### src/rtl/tagged_array_reader_pkg.sv
// Shared types and constants for the tagged array reader.
// The SWEEP state exists only when TAGGED_READER_SWEEP_EN is defined.
package tagged_array_pkg;

    localparam int DEPTH_DEF = 16;
    localparam int WIDTH_DEF = 3;
    localparam int IDXW_DEF  = 4;

    localparam logic TAG_L = 1'b0;
    localparam logic TAG_H = 1'b1;

    typedef enum logic [1:0] {
        IDLE   = 2'd0,
        LOOKUP = 2'd1,
        RESP   = 2'd2
`ifdef TAGGED_READER_SWEEP_EN
        ,
        SWEEP  = 2'd3
`endif
    } state_t;

endpackage

### src/rtl/tagged_array_reader_if.sv
// Request/response bus plus writer-side array view for the tagged array reader.
// Sweep signals are present only when TAGGED_READER_SWEEP_EN is defined.
interface tagged_array_reader_if #(
    parameter int DEPTH = 16,
    parameter int WIDTH = 3,
    parameter int IDXW  = 4
);
    logic                   req_valid;
    logic                   req_ready;
    logic [IDXW-1:0]        req_idx;
    logic [DEPTH-1:0]       tags_vec;
    logic [DEPTH*WIDTH-1:0] data_vec;
    logic                   rsp_valid;
    logic                   rsp_ready;
    logic [WIDTH-1:0]       rsp_data;
    logic                   rsp_masked;
`ifdef TAGGED_READER_SWEEP_EN
    logic                   sweep_start;
    logic                   sweep_done;
    logic [IDXW:0]          sweep_high_cnt;
`endif

    modport master (
        output req_valid, req_idx, tags_vec, data_vec, rsp_ready,
`ifdef TAGGED_READER_SWEEP_EN
        output sweep_start,
        input  sweep_done, sweep_high_cnt,
`endif
        input  req_ready, rsp_valid, rsp_data, rsp_masked
    );

    modport slave (
        input  req_valid, req_idx, tags_vec, data_vec, rsp_ready,
`ifdef TAGGED_READER_SWEEP_EN
        input  sweep_start,
        output sweep_done, sweep_high_cnt,
`endif
        output req_ready, rsp_valid, rsp_data, rsp_masked
    );

endinterface

### src/rtl/tagged_array_reader_tag_mask_sel.sv
// Combinational entry select with masking: an H-tagged entry yields zero data,
// so high data never leaves this block toward any register or output.
import tagged_array_pkg::*;

module tag_mask_sel #(
    parameter int DEPTH = DEPTH_DEF,
    parameter int WIDTH = WIDTH_DEF,
    parameter int IDXW  = IDXW_DEF
) (
    input  logic [IDXW-1:0]        i_idx,
    input  logic [DEPTH-1:0]       i_tags_vec,
    input  logic [DEPTH*WIDTH-1:0] i_data_vec,
    output logic [WIDTH-1:0]       o_data,
    output logic                   o_masked
);
    logic             w_tag;
    logic [WIDTH-1:0] w_entry;

    assign w_tag    = i_tags_vec[i_idx];
    assign w_entry  = i_data_vec[i_idx*WIDTH +: WIDTH];
    assign o_masked = (w_tag == TAG_H);
    assign o_data   = (w_tag == TAG_L) ? w_entry : '0;

endmodule

### src/rtl/tagged_array_reader.sv
// Tagged array reader: IDLE -> LOOKUP (atomic tag+data snapshot) -> RESP.
// Optional tag sweep enabled by TAGGED_READER_SWEEP_EN.
import tagged_array_pkg::*;

module tagged_array_reader #(
    parameter int DEPTH = DEPTH_DEF,
    parameter int WIDTH = WIDTH_DEF,
    parameter int IDXW  = IDXW_DEF
) (
    input logic                  clk,
    input logic                  rst,
    tagged_array_reader_if.slave io_bus
);
    state_t           r_state;
    state_t           w_nextState;
    logic [IDXW-1:0]  r_idx;
    logic [WIDTH-1:0] r_rspData;
    logic             r_rspMasked;
    logic [WIDTH-1:0] w_selData;
    logic             w_selMasked;

    tag_mask_sel #(
        .DEPTH (DEPTH),
        .WIDTH (WIDTH),
        .IDXW  (IDXW)
    ) u_sel (
        .i_idx      (r_idx),
        .i_tags_vec (io_bus.tags_vec),
        .i_data_vec (io_bus.data_vec),
        .o_data     (w_selData),
        .o_masked   (w_selMasked)
    );

`ifdef TAGGED_READER_SWEEP_EN
    logic [IDXW-1:0] r_sweepIdx;
    logic [IDXW:0]   r_sweepAcc;
    logic [IDXW:0]   r_sweepCnt;
    logic            r_sweepDone;
    logic            w_sweepTag;
    logic            w_sweepLast;

    assign w_sweepTag  = io_bus.tags_vec[r_sweepIdx];
    assign w_sweepLast = (r_sweepIdx == IDXW'(DEPTH - 1));
`endif

    always_ff @(posedge clk or posedge rst) begin
        if (rst) begin
            r_state <= IDLE;
        end else begin
            r_state <= w_nextState;
        end
    end

    // A request takes priority over a sweep start in IDLE.
    always_comb begin
        w_nextState = r_state;
        case (r_state)
            IDLE: begin
                if (io_bus.req_valid) begin
                    w_nextState = LOOKUP;
                end
`ifdef TAGGED_READER_SWEEP_EN
                else if (io_bus.sweep_start) begin
                    w_nextState = SWEEP;
                end
`endif
            end
            LOOKUP: w_nextState = RESP;
            RESP: begin
                if (io_bus.rsp_ready) begin
                    w_nextState = IDLE;
                end
            end
`ifdef TAGGED_READER_SWEEP_EN
            SWEEP: begin
                if (w_sweepLast) begin
                    w_nextState = IDLE;
                end
            end
`endif
            default: w_nextState = IDLE;
        endcase
    end

    always_ff @(posedge clk or posedge rst) begin
        if (rst) begin
            r_idx       <= '0;
            r_rspData   <= '0;
            r_rspMasked <= 1'b0;
        end else begin
            if (r_state == IDLE && io_bus.req_valid) begin
                r_idx <= io_bus.req_idx;
            end
            if (r_state == LOOKUP) begin
                r_rspData   <= w_selData;
                r_rspMasked <= w_selMasked;
            end
        end
    end

`ifdef TAGGED_READER_SWEEP_EN
    // One index per cycle; the final count includes the tag of the last index.
    always_ff @(posedge clk or posedge rst) begin
        if (rst) begin
            r_sweepIdx  <= '0;
            r_sweepAcc  <= '0;
            r_sweepCnt  <= '0;
            r_sweepDone <= 1'b0;
        end else begin
            r_sweepDone <= 1'b0;
            if (r_state == SWEEP) begin
                if (w_sweepLast) begin
                    r_sweepCnt  <= r_sweepAcc + (IDXW+1)'(w_sweepTag);
                    r_sweepDone <= 1'b1;
                    r_sweepIdx  <= '0;
                    r_sweepAcc  <= '0;
                end else begin
                    r_sweepIdx <= r_sweepIdx + IDXW'(1);
                    r_sweepAcc <= r_sweepAcc + (IDXW+1)'(w_sweepTag);
                end
            end
        end
    end

    assign io_bus.sweep_done     = r_sweepDone;
    assign io_bus.sweep_high_cnt = r_sweepCnt;
`endif

    assign io_bus.req_ready  = (r_state == IDLE);
    assign io_bus.rsp_valid  = (r_state == RESP);
    assign io_bus.rsp_data   = r_rspData;
    assign io_bus.rsp_masked = r_rspMasked;

endmodule

### src/flat_wrapper.sv
// flat-port wrapper written by rule: the top's interface ports become plain ports
module tagged_array_reader_flat 
#(
    parameter int DEPTH = DEPTH_DEF,
    parameter int WIDTH = WIDTH_DEF,
    parameter int IDXW  = IDXW_DEF
)
  (clk, rst, io_bus_req_valid, io_bus_req_idx, io_bus_tags_vec, io_bus_data_vec, io_bus_rsp_ready, io_bus_req_ready, io_bus_rsp_valid, io_bus_rsp_data, io_bus_rsp_masked);
  tagged_array_reader_if #(.DEPTH(DEPTH), .WIDTH(WIDTH), .IDXW(IDXW)) io_bus_i ();
  input logic clk;
  input logic rst;
  input wire logic [$bits(io_bus_i.req_valid)-1:0] io_bus_req_valid;
  input wire logic [$bits(io_bus_i.req_idx)-1:0] io_bus_req_idx;
  input wire logic [$bits(io_bus_i.tags_vec)-1:0] io_bus_tags_vec;
  input wire logic [$bits(io_bus_i.data_vec)-1:0] io_bus_data_vec;
  input wire logic [$bits(io_bus_i.rsp_ready)-1:0] io_bus_rsp_ready;
  output wire logic [$bits(io_bus_i.req_ready)-1:0] io_bus_req_ready;
  output wire logic [$bits(io_bus_i.rsp_valid)-1:0] io_bus_rsp_valid;
  output wire logic [$bits(io_bus_i.rsp_data)-1:0] io_bus_rsp_data;
  output wire logic [$bits(io_bus_i.rsp_masked)-1:0] io_bus_rsp_masked;
  assign io_bus_i.req_valid = io_bus_req_valid;
  assign io_bus_i.req_idx = io_bus_req_idx;
  assign io_bus_i.tags_vec = io_bus_tags_vec;
  assign io_bus_i.data_vec = io_bus_data_vec;
  assign io_bus_i.rsp_ready = io_bus_rsp_ready;
  assign io_bus_req_ready = io_bus_i.req_ready;
  assign io_bus_rsp_valid = io_bus_i.rsp_valid;
  assign io_bus_rsp_data = io_bus_i.rsp_data;
  assign io_bus_rsp_masked = io_bus_i.rsp_masked;
  tagged_array_reader #(.DEPTH(DEPTH), .WIDTH(WIDTH), .IDXW(IDXW)) u_core (.clk(clk), .rst(rst), .io_bus(io_bus_i));
endmodule
### config.mk
export PLATFORM = asap7
export DESIGN_NAME = tagged_array_reader_flat
export DESIGN_NICKNAME = d
export VERILOG_FILES = /design/src/rtl/tagged_array_reader_pkg.sv /design/src/rtl/tagged_array_reader_if.sv /design/src/rtl/tagged_array_reader_tag_mask_sel.sv /design/src/rtl/tagged_array_reader.sv /design/src/flat_wrapper.sv
export SDC_FILE = /design/constraint.sdc
export NUM_CORES = 1
export LEC_CHECK = 0
export ABC_AREA = 1
export BUFFER_PORTS_ARGS = -buffer_cell BUFx2_ASAP7_75t_R
export CORE_ASPECT_RATIO = 0.5
export CORE_UTILIZATION = 35
export CORNER = BC
export CTS_CLUSTER_SIZE = 16
export DETAILED_ROUTE_END_ITERATION = 16
export GPL_ROUTABILITY_DRIVEN = 0
export GPL_TIMING_DRIVEN = 0
export PLACE_DENSITY = 0.67
export SYNTH_ARGS = -nofsm -noshare
export SYNTH_HDL_FRONTEND = slang
export SYNTH_SLANG_ARGS = --single-unit
### constraint.sdc
# times in ps, capacitances in fF
create_clock -name clk -period 338 [get_ports clk]
set_input_delay 16.9 -clock clk [delete_from_list [all_inputs] [get_ports clk]]
set_output_delay 16.9 -clock clk [all_outputs]
set_load 0.5 [all_outputs]
==> results of run 1 <==
==> worst min-delay path, stage by stage <==
cell	delay, ps
BUFx2_ASAP7_75t_R	10
BUFx2_ASAP7_75t_R	12
INVx1_ASAP7_75t_R	24
==> flip-flops by register name (all words and copies together), names as in the netlist <==
name,cells
u_core.io_bus.rsp_masked,1
u_core.r_idx,4
u_core.io_bus.rsp_data,3
u_core.r_state,2
==> stage by stage <==
step                cell area (um2)  worst slack (ps)  hold slack (ps)    util
floorplan                     20.40             179.5            15.00       -
global placement              27.12             170.2            29.31  0.4969
detailed placement            27.12             169.5            29.80  0.4969
CTS                           27.86             167.7            5.720  0.5106
global route                  27.86             159.5            6.344  0.5106
finish                        27.86             166.4            5.172  0.5106
==> worst max-delay path by stage <==
| stage | cells past startpoint | slack [ps] | from | to |
|---|---|---|---|---|
| after global placement | 9 | 170 | u_core.r_idx[0] | u_core.io_bus.rsp_data[2] |
| final | 9 | 166 | u_core.r_idx[0] | u_core.io_bus.rsp_data[1] |
| after detailed placement | 9 | 170 | u_core.r_idx[0] | u_core.io_bus.rsp_data[2] |
| after CTS | 9 | 168 | u_core.r_idx[0] | u_core.io_bus.rsp_data[1] |
| after global routing | 9 | 160 | u_core.r_idx[0] | u_core.io_bus.rsp_data[2] |
| after floorplan | 8 | 180 | u_core.r_idx[0] | u_core.io_bus.rsp_data[0] |
==> placed cells by master, fill, tap and decap left out <==
master and count:
AOI22x1_ASAP7_75t_R 1, AND3x1_ASAP7_75t_R 1, INVx1_ASAP7_75t_R 17, OR2x2_ASAP7_75t_R 4, BUFx3_ASAP7_75t_R 2, BUFx4f_ASAP7_75t_R 1, AOI21x1_ASAP7_75t_R 23, INVx3_ASAP7_75t_R 2
NAND2x2_ASAP7_75t_R 1, OA21x2_ASAP7_75t_R 5, TIEHIx1_ASAP7_75t_R 10, BUFx6f_ASAP7_75t_R 8, AND2x2_ASAP7_75t_R 6, AO21x1_ASAP7_75t_R 9, INVx2_ASAP7_75t_R 1, NOR2x1_ASAP7_75t_R 26
DFFASRHQNx1_ASAP7_75t_R 10, BUFx4_ASAP7_75t_R 4, NAND2x1_ASAP7_75t_R 14, BUFx2_ASAP7_75t_R 85, OAI21x1_ASAP7_75t_R 41
==> area by class of cell <==
| type | instances | area (um2) |
|---|---|---|
| fill | 308 | 26.71 |
| buffer | 14 | 1.706 |
| multi-input combinational | 131 | 13.52 |
| clock buffer | 3 | 0.3062 |
| inverter | 20 | 0.9477 |
| timing repair buffer | 83 | 6.051 |
| sequential | 10 | 3.791 |
| tie | 10 | 0.4374 |
| tap | 38 | 1.108 |
==> power groups by stage <==
stage	clock network [mW]	registers [mW]	logic (mW)
2_1_floorplan	0	0.0819	0.454
6_report	0.0347	0.0817	0.529
3_5_place_dp	0	0.0828	0.528
3_3_place_gp	0	0.0824	0.524
5_1_grt	0.0365	0.0830	0.552
4_1_cts	0.0355	0.0819	0.531
==> per-layer routing <==
layer  share of wire  vias to the layer above
M7                 0                        -
M6                 0                        0
M5              0.11                        0
M4             0.058                       64
M3              0.45                      116
M2              0.38                      916
M1                 -                      754
==> cell families (layout without fill, tap and decap cells) <==
| logic type | count (synthesis) | in the layout | synth area share |
|---|---|---|---|
| AND/OR/NAND/NOR | 52 | 52 | 0.2303 |
| other | 1 | 10 | 0.002187 |
| buffers and inverters | 34 | 120 | 0.1327 |
| flip-flops | 10 | 10 | 0.1895 |
| AO/OA/AOI/OAI | 79 | 79 | 0.4453 |
==> summary.json, run 1 <==
{
  "std_cell_rows": 19,
  "detailedRoute.firstIterationViolations": 4,
  "synth_seq_cells": 10,
  "wl_per_cell_um": 1.605,
  "detailroute.wirelength.m4_um": 29,
  "route.vias.total": 1850,
  "critPathLaunchType": "register",
  "cts.clk_slew.worst_paths_ps": 10,
  "power.share.switching": 0.5211,
  "r2r_setup_slack_ps": 166,
  "path_class": "reg2reg",
  "min-delay-path-class": "in2async",
  "cpMaxStageDelayCell": "DFFASRHQNx1_ASAP7_75t_R",
  "buffer_count_from_post_cts_setup_fixing": 0,
  "ioPinCount": 78,
  "synth.top_cells.by_count": "OAI21x1_ASAP7_75t_R (41), NOR2x1_ASAP7_75t_R (26), AOI21x1_ASAP7_75t_R (23)",
  "setup_repair_after_global_routing_missed_its_margin": "false",
  "p_leak_nw": 14.35,
  "placement.io_buffers": 77,
  "number_of_pins_exceeding_their_max_slew_limit_in_the_final_report": 0,
  "cts.htree.levels": 1,
  "finalNetCount": 345,
  "pin_count_of_the_biggest_net_entering_global_routing": 11,
  "globalRoute.busiestLayer": "M2",
  "power.share.sequential": 0.127,
  "areaGrowthSynthToFinish_pct": 39.28,
  "post_synth.cell_area_avg_um2": 0.1137,
  "total_power_mw": 0.6455,
  "layout.cells.non_filler": 309,
  "antenna-diode-count": 0,
  "r2r-start": "u_core.r_idx[0]",
  "hold_viol_final": 0,
  "holdBufCountCts": 6,
  "use_m2": 0.1375,
  "detailedPlacementHpwl_um": 429.1,
  "headroom_to_the_max_slew_limit": 0.8179,
  "critPathTopFamily": "buffers and inverters",
  "p_comb_frac": 0.820,
  "floorplan.die_area_um2": 93.23,
  "kind_of_end_point_of_the_critical_path": "register",
  "synthDistinctLibCells": 21,
  "worst-path-max-fanout": 10,
  "critical-path-top-cell-by-count": "OAI21x1_ASAP7_75t_R",
  "cpPeakStageDelay_ps": 42,
  "die_w_um": 12.69,
  "ys.warnings.count": 1,
  "transition_at_the_pin_with_the_smallest_max_transition_slack_ps": 58.28,
  "tns_ps": 0,
  "worst-r2r-cell-count": 9,
  "global_route.usage.m4": 0.01185,
  "cap_viol_max_count": 0,
  "power_per_cell_area_nw_per_um2": 23170,
  "worst_r2r_endpoint": "u_core.io_bus.rsp_data[1]",
  "m3WireLength_um": 223,
  "critical_path_buf_inv_count": 3,
  "p_int_mw": 0.3091,
  "finClkSkew_ps": 1.072,
  "number_of_global_route_vias_before_repair": 1986,
  "min_period_over_period": 0.5076,
  "tritoncts_clock_tree": "built",
  "grt-ovfl-total": 0,
  "fmax_mhz": 5828,
  "use_m3": 0.1360,
  "dominant_cells_by_area_after_synthesis": "OAI21x1_ASAP7_75t_R (24%), DFFASRHQNx1_ASAP7_75t_R (19%), AOI21x1_ASAP7_75t_R (13%)",
  "initial_core_util": 0.3666,
  "detail_route.drc_violations": 0,
  "postSynth.topFlopCell": "DFFASRHQNx1_ASAP7_75t_R",
  "cts-buffers-inserted": 3,
  "drtAntennaViolNets": 0,
  "syn-instance-count": 176,
  "drt-total-wl_um": 496,
  "first_pass_grt_wire_length_um": 799,
  "clock-sinks": 10,
  "final_period_minus_worst_setup_slack_ps": 171.6,
  "ctsRootBufferMaster": "BUFx4_ASAP7_75t_R",
  "drive_above_1_share": 0.4391,
  "most_frequent_cell_after_synthesis": "OAI21x1_ASAP7_75t_R",
  "netlist.top_cell.by_area": "OAI21x1_ASAP7_75t_R",
  "clk-insertion-delay-late_ps": 35,
  "required_ps": 359,
  "core-area_um2": 54.57,
  "grtUsageTotal": 0.06700,
  "run_status": "finished clean",
  "irDropWorstVdd_mv": 7.993,
  "post_drt_via_cell_ratio": 5.987,
  "synth_async_sr_flop_share": 1.000,
  "cell_area_after_synthesis_um2": 20.00,
  "arrival_ps": 192,
  "place_inst": 300,
  "netlist.area_leader.share": 0.2391,
  "finalSetupViolations": 0,
  "clock_tree.buffer_depth": 2,
  "power_frac_clock": 0.054,
  "synth-seq-area-share": 0.1895,
  "switching_power_mw": 0.3364,
  "timing.critical_path.cells": "BUFx6f -> INVx3 -> BUFx6f -> OAI21x1 -> OAI21x1 -> OAI21x1 -> NOR2x1 -> NOR2x1 -> OAI21x1",
  "postCtsResizedCells": 0,
  "chipHeight_um": 7.346,
  "wl_m2_um": 186,
  "drt-pass1-iter-count": 4
}
Note: power is estimated with default switching activity, not from simulation.
==> run 2: changes to the inputs <==
PLACE_DENSITY = 0.69   (was 0.67)
clock period = 150 ps   (was 338 ps; I/O delays follow)
==> run 2 against run 1 <==
Critical path depth shrank 1. Total power increased by 150%. Setup slack lost 190 ps. Count of clock-buffer cells in the layout increased by 1. Largest power group unchanged. Utilization grew 2.9 points. Worst hold slack lost 4.6 ps. Wire length rose by 2.8%. Clock power grew to 3.2 times the previous value. The flow now finishes with violations (setup timing). First-iteration DRC count unchanged. Combinational power rose by 150%. Via count grew 2.2%. Die area is the same.
==> summary.json, run 2 (synthesized netlist as in run 1, its figures left out) <==
{
  "run_status": "complete, but fails checks",
  "violations": "setup timing",
  "transition_at_the_pin_with_the_smallest_max_transition_slack": {"value": 59.81, "unit": "ps", "change": "+1.526 ps"},
  "irDropWorstVdd": {"value": 16.71, "unit": "mV", "change": "+110%"},
  "use_m3": {"value": 0.1425, "change": "+0.006410"},
  "p_leak": {"value": 15.79, "unit": "nW", "change": "+10%"},
  "route.vias.total": {"value": 1890, "change": "+2.2%"},
  "cap_viol_max_count": {"value": 0, "change": "unchanged"},
  "drtAntennaViolNets": {"value": 0, "change": "unchanged"},
  "wl_per_cell": {"value": 1.594, "unit": "um", "change": "-0.71%"},
  "areaGrowthSynthToFinish_pct": 47.23,
  "fill_cells": {"value": 334, "change": "+8.4%"},
  "die_w": {"value": 12.69, "unit": "um", "change": "unchanged"},
  "number_of_pins_exceeding_their_max_slew_limit_in_the_final_report": {"value": 0, "change": "unchanged"},
  "finalSetupViolations": {"value": 4, "change": "+4"},
  "floorplan.die_area": {"value": 93.23, "unit": "um2", "change": "unchanged"},
  "cts-buffers-inserted": {"value": 3, "change": "unchanged"},
  "initial_core_util": {"value": 0.3666, "change": "unchanged"},
  "critPathLaunchType": "register",
  "post_drt_via_cell_ratio": {"value": 5.906, "change": "-1.3%"},
  "final_cell_mix": "BUFx2_ASAP7_75t_R (90), OAI21x1_ASAP7_75t_R (41), NOR2x1_ASAP7_75t_R (26), AOI21x1_ASAP7_75t_R (23), INVx1_ASAP7_75t_R (17)",
  "min_period_over_period": {"value": 1.132, "change": "+0.6248"},
  "hold_viol_final": {"value": 0, "change": "unchanged"},
  "grt-ovfl-total": {"value": 0, "change": "unchanged"},
  "clock-sinks": {"value": 10, "change": "unchanged"},
  "core-area": {"value": 54.57, "unit": "um2", "change": "unchanged"},
  "cts.htree.levels": {"value": 1, "change": "unchanged"},
  "grtUsageTotal": {"value": 0.06887, "change": "+0.001869"},
  "drt-pass1-iter-count": {"value": 2, "change": "-2"},
  "area_used_by_multi_input_combinational_logic": {"value": 13.52, "unit": "um2", "change": "unchanged"},
  "chipHeight": {"value": 7.346, "unit": "um", "change": "unchanged"},
  "antenna-diode-count": {"value": 0, "change": "unchanged"},
  "ctsRootBufferMaster": "BUFx4_ASAP7_75t_R",
  "global_route.usage.m4": {"value": 0.01693, "change": "+0.005078"},
  "worst-path-max-fanout": {"value": 6, "change": "-4"},
  "fmax": {"value": 5887, "unit": "MHz", "change": "+1.0%"},
  "ioPinCount": {"value": 78, "change": "unchanged"},
  "fin_worst_hold_slack": {"value": 0.6005, "unit": "ps", "change": "-4.572 ps"},
  "number_of_global_route_vias_before_repair": {"value": 2097, "change": "+5.6%"},
  "layout.cells.most_common": "BUFx2_ASAP7_75t_R",
  "first_pass_grt_wire_length": {"value": 820, "unit": "um", "change": "+2.6%"},
  "drt-total-wl": {"value": 510, "unit": "um", "change": "+2.8%"},
  "min-delay-path-class": "in2reg",
  "power_per_cell_area": {"value": 54190, "unit": "nW/um2", "change": "+130%"},
  "detailedRoute.firstIterationViolations": {"value": 4, "change": "unchanged"},
  "tritoncts_clock_tree": "built",
  "pin_count_of_the_biggest_net_entering_global_routing": {"value": 11, "change": "unchanged"},
  "required": {"value": 171, "unit": "ps", "change": "-187 ps"},
  "path_class": "reg2reg",
  "headroom_to_the_max_slew_limit": {"value": 0.8131, "change": "-0.004770"},
  "regMostFlops": "u_core.r_idx",
  "globalRoute.busiestLayer": "M3",
  "placement.io_buffers": {"value": 77, "change": "unchanged"},
  "kind_of_end_point_of_the_critical_path": "register",
  "clock_tree.buffer_depth": {"value": 2, "change": "unchanged"},
  "clk-insertion-delay-late": {"value": 35, "unit": "ps", "change": "about the same"},
  "finalNetCount": {"value": 355, "change": "+2.9%"},
  "tns": {"value": -74.37, "unit": "ps", "change": "-74.37 ps"},
  "std_cell_rows": {"value": 19, "change": "unchanged"},
  "final_period_minus_worst_setup_slack": {"value": 169.9, "unit": "ps", "change": "-1.720 ps"},
  "setup_repair_after_global_routing_missed_its_margin": "true",
  "final-seq-area": {"value": 3.791, "unit": "um2", "change": "unchanged"},
  "finClkSkew": {"value": 1.025, "unit": "ps", "change": "-0.04716 ps"},
  "use_m2": {"value": 0.1364, "change": "-0.001085"},
  "largest_register_ff_count": {"value": 4, "change": "unchanged"},
  "setup_ws": {"value": -19.86, "unit": "ps", "change": "-186.3 ps"},
  "arrival": {"value": 191, "unit": "ps", "change": "about the same"},
  "total_power": {"value": 1.596, "unit": "mW", "change": "+150%"},
  "cts.clk_slew.worst_paths": {"value": 11, "unit": "ps", "change": "about the same"},
  "detailedPlacementHpwl": {"value": 424.3, "unit": "um", "change": "-1.1%"},
  "drive_above_1_share": {"value": 0.4610, "change": "+0.02188"},
  "detail_route.drc_violations": {"value": 0, "change": "unchanged"}
}
[run 2: what timing repair did]
item,CTS,global route
endpoints found under the hold margin,15,0
gates cloned,2,1
hold buffers,11,0
resized for setup,10,6
endpoints found under the setup margin,4,4
setup buffers,0,2
pin swaps,1,5
[run 2: worst max-delay path, stage by stage, from the launching register on]
cell                     delay [ps]
DFFASRHQNx1_ASAP7_75t_R          42
BUFx6f_ASAP7_75t_R               20
BUFx12f_ASAP7_75t_R              15
OR2x2_ASAP7_75t_R                17
AOI21x1_ASAP7_75t_R               9
AOI21x1_ASAP7_75t_R               9
NAND2x1_ASAP7_75t_R              18
NAND2x2_ASAP7_75t_R              12
OAI21x1_ASAP7_75t_R              12
[run 2: final timing paths]
check	startpoint	end	slack, ps	depth (start not counted)
min reg2reg	u_core.io_bus.rsp_masked	u_core.io_bus.rsp_masked	40	1
max reg2reg	u_core.r_idx[0]	u_core.io_bus.rsp_data[1]	-20	8
min in group asynchronous	rst	u_core.r_idx[2]	8	4
max	u_core.r_idx[0]	u_core.io_bus.rsp_data[1]	-20	8
min	io_bus_rsp_ready	u_core.r_state[1]	0.6	5
max in group asynchronous	rst	u_core.io_bus.rsp_masked	131	4
[run 2: metrics by stage]
stage	cells	utilization	worst slack, ps	cell area, um2
after CTS	317	0.5309	-17.28	28.97
after global placement	300	0.4969	-17.43	27.12
final	320	0.5397	-19.86	29.45
after global routing	320	0.5397	-23.51	29.45
after floorplan	185	-	-8.455	20.40
after detailed placement	300	0.4969	-18.21	27.12
[run 2: where the power goes]
group | switching [mW] | internal, mW | total, mW
logic | 0.727 | 0.573 | 1.30
clock network | 0.0339 | 0.0772 | 0.111
registers | 0.0253 | 0.159 | 0.184
[run 2: layer usage]
| metal | up-vias | share of wire | wire [um] |
|---|---|---|---|
| M7 | - | 0 | 0 |
| M3 | 109 | 0.46 | 234 |
| M6 | 0 | 0 | 0 |
| M1 | 775 | - | - |
| M5 | 0 | 0.10 | 53 |
| M2 | 941 | 0.38 | 192 |
| M4 | 65 | 0.059 | 30 |
[run 2: cell type report]
cell class,count,area share
tie cells,10,0.01485
flip-flops and latches,10,0.1287
plain buffers,14,0.07178
multi-input cells,131,0.4589
repair buffers,93,0.2376
well taps,38,0.03762
clock buffers,4,0.01634
inverters,20,0.03416
==> run 3: changes to the inputs <==
PLACE_DENSITY = 0.68   (was 0.69)
==> run 3 against run 2 <==
The flow still finishes with violations (setup timing). Worst hold slack better by 1.5 ps. Wire length is 0.98% higher. Non-clock buffer count is 2 lower. Clock skew is essentially flat. Cell area is 2.0% lower. Utilization is 1.1 points lower. First-iteration DRC count increased to 4.0 times the previous value. Critical endpoint is now u_core.io_bus.rsp_data[2]. Highest routed layer unchanged.
==> summary.json, run 3 (synthesized netlist as in run 1, its figures left out) <==
{
  "power_per_cell_area": {"value": 52840, "unit": "nW/um2", "change": "-2.5%"},
  "timing.critical_path.cells": "BUFx6f -> BUFx12f -> OA21x2 -> NAND2x1 -> AOI21x1 -> AOI21x1 -> NAND2x2 -> OAI21x1",
  "initial_core_util": {"value": 0.3666, "change": "unchanged"},
  "kind_of_end_point_of_the_critical_path": "register",
  "regMostFlops": "u_core.r_idx",
  "critPathTopFamily": "compound AO/OA/AOI/OAI gates",
  "route.vias.total": {"value": 1849, "change": "-2.2%"},
  "critical-path-top-cell-by-count": "AOI21x1_ASAP7_75t_R",
  "cpMaxStageDelayCell": "DFFASRHQNx1_ASAP7_75t_R",
  "p_leak": {"value": 15.20, "unit": "nW", "change": "-3.7%"},
  "grtUsageTotal": {"value": 0.06987, "change": "+0.0009985"},
  "first_pass_grt_wire_length": {"value": 834, "unit": "um", "change": "+1.7%"},
  "detailedRoute.firstIterationViolations": {"value": 16, "change": "+12"},
  "headroom_to_the_max_slew_limit": {"value": 0.8165, "change": "+0.003356"},
  "worst-path-max-fanout": {"value": 10, "change": "+4"},
  "tritoncts_clock_tree": "built",
  "floorplan.die_area": {"value": 93.23, "unit": "um2", "change": "unchanged"},
  "chipHeight": {"value": 7.346, "unit": "um", "change": "unchanged"},
  "cts.clk_slew.worst_paths": {"value": 10, "unit": "ps", "change": "about the same"},
  "finClkSkew": {"value": 1.073, "unit": "ps", "change": "+0.04843 ps"},
  "globalRoute.busiestLayer": "M2",
  "die_w": {"value": 12.69, "unit": "um", "change": "unchanged"},
  "hold_viol_final": {"value": 0, "change": "unchanged"},
  "min-delay-path-class": "in2reg",
  "grt-ovfl-total": {"value": 0, "change": "unchanged"},
  "p_int": {"value": 0.7464, "unit": "mW", "change": "-7.8%"},
  "areaGrowthSynthToFinish_pct": 44.24,
  "tns": {"value": -69.10, "unit": "ps", "change": "+5.266 ps"},
  "wl_per_cell": {"value": 1.625, "unit": "um", "change": "+1.9%"},
  "wl_m2": {"value": 198, "unit": "um", "change": "+3.1%"},
  "clk-insertion-delay-late": {"value": 35, "unit": "ps", "change": "about the same"},
  "clock_tree.buffer_depth": {"value": 2, "change": "unchanged"},
  "placement.io_buffers": {"value": 77, "change": "unchanged"},
  "layout.cells.non_filler": {"value": 317, "change": "-0.94%"},
  "global_route.usage.m4": {"value": 0.01397, "change": "-0.002962"},
  "layout.cells.most_common": "BUFx2_ASAP7_75t_R",
  "post_drt_via_cell_ratio": {"value": 5.833, "change": "-1.2%"},
  "detailroute.wirelength.m4": {"value": 30, "unit": "um", "change": "unchanged"},
  "ioPinCount": {"value": 78, "change": "unchanged"},
  "required": {"value": 171, "unit": "ps", "change": "about the same"},
  "antenna-diode-count": {"value": 0, "change": "unchanged"},
  "violations": "setup timing",
  "clock-sinks": {"value": 10, "change": "unchanged"},
  "drt-total-wl": {"value": 515, "unit": "um", "change": "+0.98%"},
  "finalSetupViolations": {"value": 4, "change": "unchanged"},
  "power_frac_clock": {"value": 0.052, "change": "-0.018"},
  "power.share.switching": {"value": 0.5104, "change": "+0.01769"},
  "fin_worst_hold_slack": {"value": 2.090, "unit": "ps", "change": "+1.489 ps"},
  "number_of_global_route_vias_before_repair": {"value": 2039, "change": "-2.8%"},
  "finalNetCount": {"value": 353, "change": "-0.56%"},
  "detail_route.drc_violations": {"value": 0, "change": "unchanged"},
  "arrival": {"value": 189, "unit": "ps", "change": "-3 ps"},
  "setup_ws": {"value": -17.74, "unit": "ps", "change": "+2.125 ps"},
  "final_cell_mix": "BUFx2_ASAP7_75t_R (90), OAI21x1_ASAP7_75t_R (41), NOR2x1_ASAP7_75t_R (26), AOI21x1_ASAP7_75t_R (23), INVx1_ASAP7_75t_R (17)",
  "area_used_by_multi_input_combinational_logic": {"value": 13.52, "unit": "um2", "change": "unchanged"},
  "run_status": "complete, but fails checks",
  "pin_count_of_the_biggest_net_entering_global_routing": {"value": 11, "change": "unchanged"},
  "ctsRootBufferMaster": "BUFx4_ASAP7_75t_R",
  "setup_repair_after_global_routing_missed_its_margin": "true",
  "fill_cells": {"value": 311, "change": "-6.9%"},
  "cts.htree.levels": {"value": 1, "change": "unchanged"},
  "fmax": {"value": 5962, "unit": "MHz", "change": "+1.3%"},
  "drt-pass1-iter-count": {"value": 2, "change": "unchanged"},
  "use_m3": {"value": 0.1403, "change": "-0.002137"},
  "drtAntennaViolNets": {"value": 0, "change": "unchanged"},
  "place_inst": {"value": 300, "change": "unchanged"},
  "irDropWorstVdd": {"value": 19.31, "unit": "mV", "change": "+16%"},
  "core-area": {"value": 54.57, "unit": "um2", "change": "unchanged"},
  "largest_register_ff_count": {"value": 4, "change": "unchanged"},
  "cap_viol_max_count": {"value": 0, "change": "unchanged"},
  "final-seq-area": {"value": 3.791, "unit": "um2", "change": "unchanged"},
  "transition_at_the_pin_with_the_smallest_max_transition_slack": {"value": 58.74, "unit": "ps", "change": "-1.074 ps"},
  "power.share.sequential": {"value": 0.121, "change": "+0.006"},
  "final_period_minus_worst_setup_slack": {"value": 167.7, "unit": "ps", "change": "-2.125 ps"},
  "path_class": "reg2reg",
  "cpPeakStageDelay": {"value": 42, "unit": "ps", "change": "about the same"},
  "switching_power": {"value": 0.7781, "unit": "mW", "change": "-1.1%"},
  "m3WireLength": {"value": 226, "unit": "um", "change": "-3.4%"},
  "min_period_over_period": {"value": 1.118, "change": "-0.01417"},
  "detailedPlacementHpwl": {"value": 431.3, "unit": "um", "change": "+1.6%"},
  "use_m2": {"value": 0.1427, "change": "+0.006334"},
  "p_comb_frac": {"value": 0.828, "change": "+0.013"},
  "critical_path_buf_inv_count": {"value": 2, "change": "unchanged"},
  "cts-buffers-inserted": {"value": 3, "change": "unchanged"},
  "number_of_pins_exceeding_their_max_slew_limit_in_the_final_report": {"value": 0, "change": "unchanged"},
  "drive_above_1_share": {"value": 0.4552, "change": "-0.005796"},
  "std_cell_rows": {"value": 19, "change": "unchanged"},
  "critPathLaunchType": "register"
}
==> run 3: cell count changes in the layout (fill, tap and decap cells not counted), sizes merged <==
cell / previous run / this run
BUF: 111 / 108
==> run 3: metrics by stage <==
step                instance area (um2)  total power [mW]    util  setup slack, ps
finish                            28.85             1.525  0.5287           -17.74
global route                      28.85             1.588  0.5287           -22.63
CTS                               28.66             1.511  0.5252           -17.28
detailed placement                27.12             1.378  0.4969           -19.09
global placement                  27.12             1.367  0.4969           -17.67
floorplan                         20.40             1.209       -           -8.455
==> run 3: worst paths after layout <==
check	from	to	slack, ps	cells past startpoint
min in group asynchronous	rst	u_core.r_idx[2]	8	4
setup / recovery	u_core.r_idx[0]	u_core.io_bus.rsp_data[2]	-18	8
hold / removal	io_bus_rsp_ready	u_core.r_state[1]	2	5
max in group asynchronous	rst	u_core.io_bus.rsp_data[1]	131	4
hold reg to reg	u_core.io_bus.rsp_masked	u_core.io_bus.rsp_masked	40	1
setup reg to reg	u_core.r_idx[0]	u_core.io_bus.rsp_data[2]	-18	8
==> run 3: final cells by class <==
cell class,count,share of cell area
inverter,20,0.03487
buffer,14,0.06670
tap,38,0.03840
clock buffer,3,0.01061
sequential,10,0.1314
timing repair buffer,91,0.2345
tie,10,0.01516
multi-input combinational,131,0.4684
==> run 3: layer usage <==
metal | share of wire | up-vias
M7 | 0 | -
M3 | 0.44 | 106
M5 | 0.11 | 0
M2 | 0.38 | 901
M4 | 0.058 | 72
M1 | - | 770
M6 | 0 | 0
==> run 3: worst register-to-register path: stages, from the launching register on <==
cell                     delay [ps]
DFFASRHQNx1_ASAP7_75t_R          42
BUFx6f_ASAP7_75t_R               20
BUFx12f_ASAP7_75t_R              15
OA21x2_ASAP7_75t_R               18
NAND2x1_ASAP7_75t_R               9
AOI21x1_ASAP7_75t_R              11
AOI21x1_ASAP7_75t_R              17
NAND2x2_ASAP7_75t_R              12
OAI21x1_ASAP7_75t_R              10
==> run 3: power by group through the flow <==
stage | Combinational [mW] | Clock (mW) | Sequential [mW]
floorplan | 1.02 | 0 | 0.184
global placement | 1.18 | 0 | 0.186
detailed placement | 1.19 | 0 | 0.186
CTS | 1.25 | 0.0790 | 0.184
global route | 1.32 | 0.0816 | 0.187
finish | 1.26 | 0.0787 | 0.184
==> run 3: repair_timing <==
action | in CTS | in global routing
pin swaps | 5 | 2
endpoints found under the setup margin | 4 | 4
setup buffers | 1 | 0
hold endpoints to repair | 15 | 0
cloned | 1 | 1
hold buffers | 11 | 0
gates resized for setup | 8 | 6
